==> config.mk <==
export PLATFORM = asap7
export DESIGN_NAME = uart_rx_sampler
export DESIGN_NICKNAME = d
export VERILOG_FILES = /design/src/rtl/uart_pkg.sv /design/src/rtl/uart_sync2.sv /design/src/rtl/uart_rx_sampler.sv
export SDC_FILE = /design/constraint.sdc
export NUM_CORES = 1
export LEC_CHECK = 0
export ABC_CLOCK_PERIOD_IN_PS = 492
export BUFFER_PORTS_ARGS = -buffer_cell BUFx3_ASAP7_75t_R
export CELL_PAD_IN_SITES_DETAIL_PLACEMENT = 2
export CELL_PAD_IN_SITES_GLOBAL_PLACEMENT = 2
export CORE_AREA = 1 1 9.8 10
export CORNER = WC
export CTS_CLUSTER_SIZE = 40
export DETAILED_ROUTE_END_ITERATION = 16
export DIE_AREA = 0 0 10.8 11
export HOLD_SLACK_MARGIN = 5.0
export PLACE_DENSITY = 0.85
export REMOVE_ABC_BUFFERS = 1
export SYNTH_ARGS = -nofsm -noshare
export SYNTH_HDL_FRONTEND = slang
export SYNTH_SLANG_ARGS = --single-unit
export TNS_END_PERCENT = 5
==> constraint.sdc <==
# times in ps, capacitances in fF
create_clock -name clk -period 492 [get_ports clk]
set_input_delay 98.4 -clock clk [delete_from_list [all_inputs] [get_ports clk]]
set_output_delay 98.4 -clock clk [all_outputs]
set_load 0.5 [all_outputs]
==> src/rtl/uart_pkg.sv <==
// Shared UART definitions: receiver state encoding, frame defaults
// and the parity helper used by both the transmitter and the receiver.
package uart_pkg;

   localparam int DEF_DATA_WIDTH     = 8;
   localparam int DEF_PARITY_ENABLED = 1;

   typedef enum logic [2:0] {
      IDLE,
      START,
      DATA,
      PARITY,
      STOP,
      WAIT_IDLE
   } rx_state_t;

   function automatic logic even_parity(input logic [31:0] d);
      return ^d;
   endfunction

endpackage

==> src/rtl/uart_sync2.sv <==
// Two-flop synchronizer for an asynchronous input.
// Resets to 1 so an idle-high line does not look like an edge.
module uart_sync2 (
   input  logic clk,
   input  logic reset,
   input  logic d,
   output logic q
);

   logic meta;

   always_ff @(posedge clk) begin
      if (!reset) begin
         meta <= 1'b1;
         q    <= 1'b1;
      end else begin
         meta <= d;
         q    <= meta;
      end
   end

endmodule

==> src/rtl/uart_rx_sampler.sv <==
// UART receive front end: mid-bit sampling, start glitch rejection,
// even-parity and stop-bit checking with sticky error detail.
module uart_rx_sampler
   import uart_pkg::*;
#(
   parameter int INPUT_DATA_WIDTH = DEF_DATA_WIDTH,
   parameter int PARITY_ENABLED   = DEF_PARITY_ENABLED,
   parameter int CLOCKS_PER_BIT   = 16
) (
   input  logic                        clk,
   input  logic                        reset,
   input  logic                        serial_in,
   output logic [INPUT_DATA_WIDTH-1:0] received_data,
   output logic                        data_is_valid,
   output logic                        rx_error,
   output logic                        parity_error,
   output logic                        framing_error,
   output logic                        o_rx_busy
);

   localparam int CW   = $clog2(CLOCKS_PER_BIT);
   localparam int IW   = (INPUT_DATA_WIDTH > 1) ? $clog2(INPUT_DATA_WIDTH) : 1;
   localparam int HALF = CLOCKS_PER_BIT / 2;

   rx_state_t                   state, state_nxt;
   logic [CW-1:0]               cnt, cnt_nxt;
   logic [IW-1:0]               idx, idx_nxt;
   logic [INPUT_DATA_WIDTH-1:0] shreg, shreg_nxt;
   logic [INPUT_DATA_WIDTH-1:0] data_nxt;
   logic                        par_bit, par_nxt;
   logic                        dv_nxt, err_nxt, pe_nxt, fe_nxt;
   logic                        rx_s, rx_d;
   logic                        last, par_ok;

   uart_sync2 u_sync (
      .clk   (clk),
      .reset (reset),
      .d     (serial_in),
      .q     (rx_s)
   );

   assign last      = (cnt == CW'(CLOCKS_PER_BIT - 1));
   assign par_ok    = (PARITY_ENABLED == 0) ||
                      (even_parity(32'(shreg)) == par_bit);
   assign o_rx_busy = (state != IDLE);

   always_ff @(posedge clk) begin
      if (!reset) begin
         state         <= IDLE;
         cnt           <= '0;
         idx           <= '0;
         shreg         <= '0;
         par_bit       <= 1'b0;
         rx_d          <= 1'b1;
         received_data <= '0;
         data_is_valid <= 1'b0;
         rx_error      <= 1'b0;
         parity_error  <= 1'b0;
         framing_error <= 1'b0;
      end else begin
         state         <= state_nxt;
         cnt           <= cnt_nxt;
         idx           <= idx_nxt;
         shreg         <= shreg_nxt;
         par_bit       <= par_nxt;
         rx_d          <= rx_s;
         received_data <= data_nxt;
         data_is_valid <= dv_nxt;
         rx_error      <= err_nxt;
         parity_error  <= pe_nxt;
         framing_error <= fe_nxt;
      end
   end

   always_comb begin
      state_nxt = state;
      cnt_nxt   = cnt;
      idx_nxt   = idx;
      shreg_nxt = shreg;
      par_nxt   = par_bit;
      data_nxt  = received_data;
      dv_nxt    = 1'b0;
      err_nxt   = 1'b0;
      pe_nxt    = parity_error;
      fe_nxt    = framing_error;
      unique case (state)
         IDLE: begin
            if (!rx_s && rx_d) begin
               state_nxt = START;
               cnt_nxt   = '0;
               pe_nxt    = 1'b0;
               fe_nxt    = 1'b0;
            end
         end
         START: begin
            if (cnt == CW'(HALF - 1)) begin
               cnt_nxt = '0;
               idx_nxt = '0;
               state_nxt = rx_s ? IDLE : DATA;
            end else begin
               cnt_nxt = cnt + 1'b1;
            end
         end
         DATA: begin
            if (last) begin
               cnt_nxt        = '0;
               shreg_nxt[idx] = rx_s;
               if (idx == IW'(INPUT_DATA_WIDTH - 1)) begin
                  state_nxt = (PARITY_ENABLED != 0) ? PARITY : STOP;
               end else begin
                  idx_nxt = idx + 1'b1;
               end
            end else begin
               cnt_nxt = cnt + 1'b1;
            end
         end
         PARITY: begin
            if (last) begin
               cnt_nxt   = '0;
               par_nxt   = rx_s;
               state_nxt = STOP;
            end else begin
               cnt_nxt = cnt + 1'b1;
            end
         end
         STOP: begin
            if (last) begin
               cnt_nxt = '0;
               if (rx_s && par_ok) begin
                  data_nxt  = shreg;
                  dv_nxt    = 1'b1;
                  state_nxt = IDLE;
               end else if (rx_s) begin
                  err_nxt   = 1'b1;
                  pe_nxt    = 1'b1;
                  state_nxt = IDLE;
               end else begin
                  // break or lost stop bit: wait for the line to go idle
                  err_nxt   = 1'b1;
                  fe_nxt    = 1'b1;
                  pe_nxt    = !par_ok;
                  state_nxt = WAIT_IDLE;
               end
            end else begin
               cnt_nxt = cnt + 1'b1;
            end
         end
         WAIT_IDLE: begin
            if (rx_s) state_nxt = IDLE;
         end
         default: state_nxt = IDLE;
      endcase
   end

endmodule

* Yosys cells after proc, flatten, opt, wreduce, memory -nomap -nowiden *
Cells that the tools add are included.
W data, S select, Z words.

operators by class
  $add $sub $neg = 2
  magnitude comparators = 2
  eq/ne operators = 19
  muxes and demuxes = 33
  reduce and logical (&&, ||, !) cells = 21

operators with widths
  cell                   number
  $mux W3                12
  $reduce_xor A32 Y1     1
  $ne A2 B2 Y1 const B   9
  $pmux W3 S6            1
  $mux W4                3
  $pmux W4 S3            1
  $mux W1                10
  $eq A3 B3 Y1 const B   3
  $bwmux W8              1
  $reduce_and A4 Y1      2
  $reduce_and A7 Y1      1
  $eq A3 B2 Y1 const B   2
  $pmux W3 S2            1
  $reduce_and A2 Y1      3
  $reduce_and A3 Y1      2
  $reduce_bool A3 Y1     2
  $reduce_and A5 Y1      1
  $add A4 B1 Y4 const B  1
  $eq A4 B3 Y1 const B   1
  $eq A4 B4 Y1 const B   1
  $lt A3 B4 Y1 const B   1
  $pmux W1 S2            2
  $reduce_bool A2 Y1     2
  $add A3 B1 Y3 const B  1
  other kinds (10)       13

word-level totals
  register bits after elaboration = 34
  input port bits = 3
  output and inout port bits = 13
  word-level logic and storage cells = 90

* Logic depth before layout (Yosys ltp) *
Gate-level depths: netlist of run 1.

  depth after elaboration = 7
  depth in mapped cells = 8
  gate-level depth less buffers = 6

* By module *
A second synthesis of run 1 with hierarchy kept.

unflattened totals
  cells, all modules = 234
  area total of the unflattened synthesis = 28.766 µm²

by module, submodules not included
  module           instances  cells an instance  area each (µm²)  seq. area each (µm²)
  uart_rx_sampler  1          228                27.789           9.331
  uart_sync2       1          6                  0.977            0.583

* Least setup slack after synthesis of run 1 *
No wires, ideal clock.

  kind = register to register
  start = register cnt[0]
  end = register shreg[7]
  setup time = 26.9 ps
  data arrival time = 444.5 ps
  data required time = 465.1 ps
  slack = 20.6 ps
  cell stages (with the launch flop) = 8
  path buffers = 1
  period minus slack after synthesis = 471.4 ps
  path through = DFFHQNx1 OR3x2 OR2x6 OR4x2 OR3x1 NAND2x1 OA211x2 BUFx6f

on the way
  cells in the longest elaborated chain, start to end = 2

ends and longest elaborated chain
  item                                line                   source
  start: declaration                  uart_rx_sampler.sv:26  logic [CW-1:0] cnt, cnt_nxt;
  start signal: assignment            uart_rx_sampler.sv:62  cnt <= cnt_nxt;
  $eq A4 B4 Y1                        uart_rx_sampler.sv:42  assign last = (cnt == CW'(CLOCKS_PER_BIT - 1));
  $reduce_and A2 Y1 (no source line)  -
  end signal: assignment              uart_rx_sampler.sv:64  shreg <= shreg_nxt;
  end: declaration                    uart_rx_sampler.sv:28  logic [INPUT_DATA_WIDTH-1:0] shreg, shreg_nxt;

Every way passes these cells.
A chain may end at the register's enable or synchronous reset.

* Final worst setup path of run 1 *
  start = register cnt[2]
  end = register received_data[0]

on the way
  cells in the longest elaborated chain, start to end = 2

ends and longest elaborated chain
  item                                line                   source
  $eq A4 B4 Y1                        uart_rx_sampler.sv:42
  $reduce_and A3 Y1 (no source line)  -
  end signal: assignment              uart_rx_sampler.sv:67  received_data <= data_nxt;
  end: declaration                    uart_rx_sampler.sv:13  output logic [INPUT_DATA_WIDTH-1:0] received_data,

Every way passes these cells.

==> results of run 1 <==
[registers in the layout, indices dropped and copies added (netlist names)]
signal	flops
received_data	8
shreg	8
cnt	4
idx	3
state	3
data_is_valid	1
framing_error	1
par_bit	1
parity_error	1
rx_d	1
rx_error	1
u_sync.meta	1
u_sync.q	1
[layout by cell type (no fill, tap or decap)]
cell type,instances
OR4x1,9
OR4x2,4
OR3x1,12
OR2x6,1
AND2x2,6
AND5x1,2
NOR3x2,1
DFFHQNx1,34
AND3x1,11
INVx1,35
NOR2x1,9
AO221x1,2
NAND2x1,19
XNOR2x1,5
OA211x2,16
OAI21x1,3
XNOR2x2,4
AO21x1,6
BUFx10,2
OR3x2,1
OR2x2,3
BUFx2,13
AO32x1,2
AND4x1,4
OA21x2,12
BUFx3,16
AOI21x1,4
[per-stage QoR]
stage	worst slack, ps	utilization	hold WS [ps]	cells	total power, uW
finish	36.2	0.391	49.0	302	159
global route	21.4	0.391	40.8	302	165
CTS	36.5	0.391	45.4	302	160
detailed placement	43.7	0.381	68.3	295	119
global placement	52.4	0.381	67.4	295	118
floorplan	9.83	-	66.8	205	109
[report_power, final]
part	total [uW]	internal (uW)	leakage, uW	switching (uW)
Sequential	72.4	68.9	0.0883	3.40
Clock	42.8	21.4	0.0132	21.3
Combinational	43.5	20.6	0.313	22.6
Total	159	111	0.414	47.3
[worst max-delay path: stages, from the launching register on]
cell and delay, ps:
DFFHQNx1 107, OR3x2 73, OR2x6 50, OR3x1 94, OR4x1 72, OA211x2 55
[per-layer routing]
layer | wire length [um] | track usage | vias to the layer above
M2 | 226 | 0.135 | 1058
M5 | 9 | 0.0168 | 0
M3 | 262 | 0.120 | 55
M6 | 0 | 0 | 0
M1 | - | - | 764
M4 | 25 | 0.0189 | 12
M7 | 0 | 0 | -
[area by class of cell]
class                           instances  area share
Multi-Input combinational cell        136       0.470
Sequential cell                        34       0.326
Timing Repair Buffer                   24      0.0651
Tap cell                               66      0.0632
Inverter                               35      0.0503
Clock buffer                            7      0.0254
[worst paths after layout]
kind,end,from,cells after the start
worst min-delay path,u_sync.meta$_SDFF_PN1_,serial_in,2
worst min register to register,u_sync.q$_SDFF_PN1_,u_sync.meta$_SDFF_PN1_,1
worst max register to register,received_data[0]$_SDFFE_PN0P_,cnt[2]$_SDFFE_PN0P_,5
worst max-delay path,received_data[0]$_SDFFE_PN0P_,cnt[2]$_SDFFE_PN0P_,5
[kinds of logic after synthesis]
| group | after synthesis | share of synthesized area |
|---|---|---|
| and+or+nand+nor | 82 | 0.271 |
| buffers and inverters | 64 | 0.163 |
| AOI/OAI and AO/OA | 45 | 0.171 |
| DFF | 34 | 0.342 |
| xor gates and xnor gates | 9 | 0.0524 |
==> flow_metrics.tcl, run 1 <==
set metrics [dict create \
    viasPerCell 6.25 \
    first_pass_iters 2 \
    multi_input_area_um2 14.3 \
    cts_tree "done" \
    cp_max_fo 10 \
    critPathKind "flip-flop to flip-flop" \
    clk_pin_slew_ps 51 \
    fp.dieW_um 10.8 \
    p_per_area_nw_per_um2 5210 \
    fin_nets 239 \
    synthTopCellsByArea "DFFHQNx1, BUFx6f, OA211x2" \
    synth_area_um2 29.0 \
    clkLatencyLatePin_ps 78 \
    dr_total_vias 1889 \
    drtAntennaViolNets 0 \
    dieArea_um2 119 \
    clkSinkCount 34 \
    initial_utilization 0.371 \
    initialDrtViolationCount 58 \
    rows 33 \
    finalCriticalPeriod_ps 456 \
    grt_pass1_vias 1900 \
    area_growth_pct 5.14 \
    cts_resized 0 \
    crit_arrival_ps 532 \
    yosysSeqAreaShare 0.342 \
    synthesis.instances 234 \
    wirelength_um 525 \
    postPlaceCellArea_um2 29.7 \
    hold_violations 0 \
    routedWlPerCell_um 1.74 \
    ys_warn_count 1 \
    synth_top_cell_by_area "DFFHQNx1" \
    p_leak_uw 0.414 \
    cts_buffer_depth 2 \
    fin_area_um2 30.4 \
    synth_ff_type "DFFHQNx1" \
    numPortBuffers 15 \
    routabilityCongestion 0.507 \
    post_cts.repair.setup_buffers 0 \
    synth_top_area_share 0.342 \
    drive_gt1_frac 0.335 \
    root_buffer "BUFx2" \
    worst_slew_pin_slew_ps 155 \
    grt_usage 0.0596 \
    status "finished, final reports clean" \
    grt_pass1_wl_um 885 \
    fin_setup_tns_ps 0 \
    ir_worst_vdd_v 0.00116 \
    worst_clock_skew_ps 7.97 \
    ctsHoldBuffers 0 \
    antenna_cells 0 \
    grt.overflow.total 0 \
    hp-class "primary input to flip-flop" \
    r2r_slack_ps 36 \
    cp.required_ps 568 \
    die_h_um 11 \
    setup_viol 0 \
    ys_ff_latch 34 \
    drcViolationCount 0 \
    cts_inserted_buffers 5 \
    ios 16 \
    grt_max_degree 31 \
    critPathLaunchType "flip-flop" \
    core_um2 77.9 \
    slew_headroom 0.514 \
    syn_area_per_cell_um2 0.124 \
    yosys.cell_types.count 27 \
    fin_crit_sh 0.926 \
    postSynth.asyncResetShare 0 \
    register_area_um2 9.91 \
    fmax_mhz 2190 \
    drv_cap 0 \
    rsz0062_at_grt "no" \
    slew_viol_final 0 \
    netlist_top_cells_count "INVx1, DFFHQNx1, NAND2x1, OA211x2" \
    cts_htree_levels 2 \
    dp.final_hpwl_um 380 \
    worst_setup_path_end_kind "flip-flop" \
    yosysMostFrequentCell "INVx1" \
    fillers 476 \
]
(Power assumes the default switching activity.)
==> run 2, diff against run 1 <==
Settings changed: GPL_TIMING_DRIVEN from default to 0.
==> flow_metrics.tcl, run 2 (synthesized netlist as in run 1, its figures left out) <==
set metrics [dict create \
    reg_top3 "received_data: 8 flops, shreg: 8 flops, cnt: 4 flops" \
    cts_buffer_depth 2 \
    placedCellCount 286 \
    clkSinkCount 34 \
    fin_total_pwr_uw 156 \
    cts_inserted_buffers 5 \
    first_pass_iters 3 \
    setup_slack_ps 15.0 \
    final_cell_mix "INVx1, DFFHQNx1, NAND2x1" \
    slew_headroom 0.519 \
    cp.required_ps 544 \
    setup_viol 0 \
    grt_pass1_vias 1873 \
    numPortBuffers 15 \
    area_growth_pct 4.18 \
    routedWlPerCell_um 1.76 \
    holdWs_ps 52.0 \
    core_um2 77.9 \
    clk_pin_slew_ps 51 \
    wirelength_um 523 \
    fin_crit_sh 0.970 \
    dr_total_vias 1868 \
    final_cells 297 \
    routabilityCongestion 0.503 \
    worst_setup_path_end_kind "flip-flop" \
    grt_max_degree 31 \
    finalCriticalPeriod_ps 477 \
    ir_worst_vdd_v 0.00142 \
    grt_usage 0.0576 \
    critPathKind "flip-flop to flip-flop" \
    drv_cap 0 \
    drive_gt1_frac 0.329 \
    cts_tree "done" \
    slew_viol_final 0 \
    ctsHoldBuffers 0 \
    drcViolationCount 0 \
    fin_nets 234 \
    dp.final_hpwl_um 362 \
    fmax_mhz 2100 \
    grt_pass1_wl_um 869 \
    ios 16 \
    initial_utilization 0.371 \
    final_util 0.387 \
    root_buffer "BUFx2" \
    critPathLaunchType "flip-flop" \
    p_per_area_nw_per_um2 5180 \
    hold_violations 0 \
    initialDrtViolationCount 48 \
    worst_clock_skew_ps 10.5 \
    final_common_cell "INVx1" \
    fp.dieW_um 10.8 \
    grt.overflow.total 0 \
    dp_slack_ps -69.9 \
    p_leak_uw 0.410 \
    rows 33 \
    viasPerCell 6.29 \
    fillers 482 \
    crit_arrival_ps 529 \
    status "finished, final reports clean" \
    cts_htree_levels 2 \
    die_h_um 11 \
    cp_max_fo 7 \
    rsz0062_at_grt "no" \
    dieArea_um2 119 \
    hold-path-cell-count 2 \
    clkLatencyLatePin_ps 78 \
    drtAntennaViolNets 0 \
    r2r_cells 6 \
    antenna_cells 0 \
    hp-class "primary input to flip-flop" \
    worst_slew_pin_slew_ps 154 \
]
[run 2: repair_timing]
action                                  in CTS  in global routing
setup buffers                                1                  3
resized for setup                            1                  1
endpoints found under the setup margin       4                  3
endpoints found under the hold margin        0                  0
[run 2: final timing paths]
path | startpoint | to | slack [ps]
max | cnt[0]$_SDFFE_PN0P_ | shreg[3]$_SDFFE_PN0P_ | 15
min | serial_in | u_sync.meta$_SDFF_PN1_ | 52
max reg2reg | cnt[0]$_SDFFE_PN0P_ | shreg[3]$_SDFFE_PN0P_ | 15
min reg2reg | u_sync.meta$_SDFF_PN1_ | u_sync.q$_SDFF_PN1_ | 65
[run 2: stage by stage]
stage               setup TNS, ps  cell area [um2]
CTS                             0             29.9
finish                          0             30.2
detailed placement           -197             29.0
global placement             -181             29.0
global route                    0             30.2
floorplan                       0             25.8
[run 2: cell type report]
class                      instances  area, um2  share of cell area
multi-input combinational        136       14.3               0.475
sequential                        34       9.94               0.330
tap                               66       1.92              0.0638
timing repair buffer              19       1.68              0.0556
inverter                          35       1.53              0.0507
clock buffer                       7      0.773              0.0256
[run 2: worst max-delay path: stages (launching register included)]
cell and delay (ps):
DFFHQNx1 118, OR3x2 79, OR2x6 51, OR4x2 86, OR3x1 57, NAND2x1 18, OA211x2 41
[run 2: metal layers]
layer,share of wire,vias up,routed length (um),GRT usage
M6,0,0,0,0
M2,0.42,1049,221,0.129
M4,0.050,11,26,0.0193
M1,-,754,-,-
M7,0,-,0,0
M5,0.021,0,11,0.0150
M3,0.50,54,264,0.117
[run 2: report_power, final]
| group | switching [uW] | internal [uW] |
|---|---|---|
| sequential | 6.25 | 69.0 |
| combinational | 18.7 | 18.9 |
| clock | 21.6 | 21.4 |
| total | 46.5 | 109 |
==> run 3, diff against run 2 <==
Settings changed: CELL_PAD_IN_SITES_DETAIL_PLACEMENT 2 to 0.
==> flow_metrics.tcl, run 3 (synthesized netlist as in run 1, its figures left out) <==
set metrics [dict create \
    clk_pin_slew_ps 55 \
    die_h_um 11 \
    hp-class "primary input to flip-flop" \
    worst_slew_pin_slew_ps 163 \
    root_buffer "BUFx2" \
    drtAntennaViolNets 0 \
    cp_max_fo 7 \
    grt.overflow.total 0 \
    rows 33 \
    wirelength_um 439 \
    m4_length_um 27 \
    cts_htree_levels 2 \
    ios 16 \
    p_per_area_nw_per_um2 5140 \
    numPortBuffers 15 \
    grt_usage 0.0477 \
    dieArea_um2 119 \
    cpMaxStageDelayCell "DFFHQNx1" \
    routedWlPerCell_um 1.49 \
    area_growth_pct 2.92 \
    critPathLaunchType "flip-flop" \
    drive_gt1_frac 0.325 \
    grt_pass1_wl_um 731 \
    routabilityCongestion 0.503 \
    antenna_cells 0 \
    setup_slack_ps 12.7 \
    setup_viol 0 \
    grt_max_degree 31 \
    routed-wl-m3_um 213 \
    final_cells 294 \
    reg_top3 "received_data: 8 flops, shreg: 8 flops, cnt: 4 flops" \
    clkLatencyLatePin_ps 78 \
    crit_arrival_ps 532 \
    postPlaceCellArea_um2 29.0 \
    drcViolationCount 0 \
    ir_worst_vdd_v 0.00127 \
    p_leak_uw 0.399 \
    grt_pass1_vias 1642 \
    cp.required_ps 544 \
    final_cell_mix "INVx1, DFFHQNx1, NAND2x1" \
    rsz0062_at_grt "no" \
    core_um2 77.9 \
    finalCriticalPeriod_ps 479 \
    worst_setup_path_end_kind "flip-flop" \
    final_util 0.382 \
    holdWs_ps 51.9 \
    fin_crit_sh 0.974 \
    initial_utilization 0.371 \
    viasPerCell 6.04 \
    cpPeakStageDelay_ps 120 \
    initialDrtViolationCount 37 \
    first_pass_iters 4 \
    hold_violations 0 \
    fin_area_um2 29.8 \
    slew_viol_final 0 \
    critPathKind "flip-flop to flip-flop" \
    dp_slack_ps -59.3 \
    cts_tree "done" \
    slew_headroom 0.491 \
    clkSinkCount 34 \
    wl_m2_um 190 \
    drv_cap 0 \
    fmax_mhz 2090 \
    final_common_cell "INVx1" \
    dr_total_vias 1776 \
    crit_chain "OR3x2, OR2x6, OR4x2, OR3x1, NAND2x1, OA211x2" \
    dp.final_hpwl_um 306 \
    cts_inserted_buffers 5 \
    worst_clock_skew_ps 10.6 \
    cts_buffer_depth 2 \
    placedCellCount 286 \
    ctsHoldBuffers 0 \
    fp.dieW_um 10.8 \
    status "finished, final reports clean" \
    fin_nets 230 \
]
run 3: changes by cell type in the layout (fill, tap and decap cells not counted):
| cell | change |
|---|---|
| BUFx2 | -2 |
| BUFx10 | -1 |
| BUFx4f | +1 |
| BUFx6f | -1 |
| INVx1 | -1 |
| INVx2 | +1 |
run 3: area by class of cell:
class                   count  area [um2]
fillers                   394        48.1
multi-input cells         136        14.3
flip-flops and latches     34        9.94
well taps                  66        1.92
inverters                  35        1.55
repair buffers             15        1.31
clock buffers               8       0.758
run 3: power by group:
group | total (uW) | internal (uW) | switching, uW
Combinational | 37.0 | 18.7 | 18.0
Sequential | 75.4 | 69.0 | 6.40
Clock | 40.8 | 19.2 | 21.7
Total | 153 | 107 | 46.0
run 3: worst paths after layout:
check        slack, ps                     end              startpoint  cells after the start
max                 13   shreg[3]$_SDFFE_PN0P_     cnt[0]$_SDFFE_PN0P_                      6
min                 52  u_sync.meta$_SDFF_PN1_               serial_in                      2
max reg2reg         13   shreg[3]$_SDFFE_PN0P_     cnt[0]$_SDFFE_PN0P_                      6
min reg2reg         65     u_sync.q$_SDFF_PN1_  u_sync.meta$_SDFF_PN1_                      1
run 3: metrics by stage:
step                TNS [ps]  power [uW]
finish                     0         153
global route               0         159
CTS                        0         155
detailed placement      -158         115
global placement        -181         115
floorplan                  0         109
run 3: layer usage:
metal	track usage	share of wire	up-vias
M7	0	0	-
M6	0	0	0
M5	0.0126	0.018	0
M4	0.0182	0.062	11
M3	0.0900	0.49	61
M2	0.113	0.43	957
M1	-	-	747
run 3: repair_timing:
action / CTS / global route
setup buffers: 0 / 0
pin swaps: 0 / 0
gates resized for setup: 1 / 2
setup endpoints to repair: 4 / 3
run 3: worst max-delay path, delay by kind of cell, from the launching register on:
kind / cells / cell delay [ps]
flip-flops: 1 / 120
AO/OA/AOI/OAI: 1 / 41
AND/OR/NAND/NOR: 5 / 291
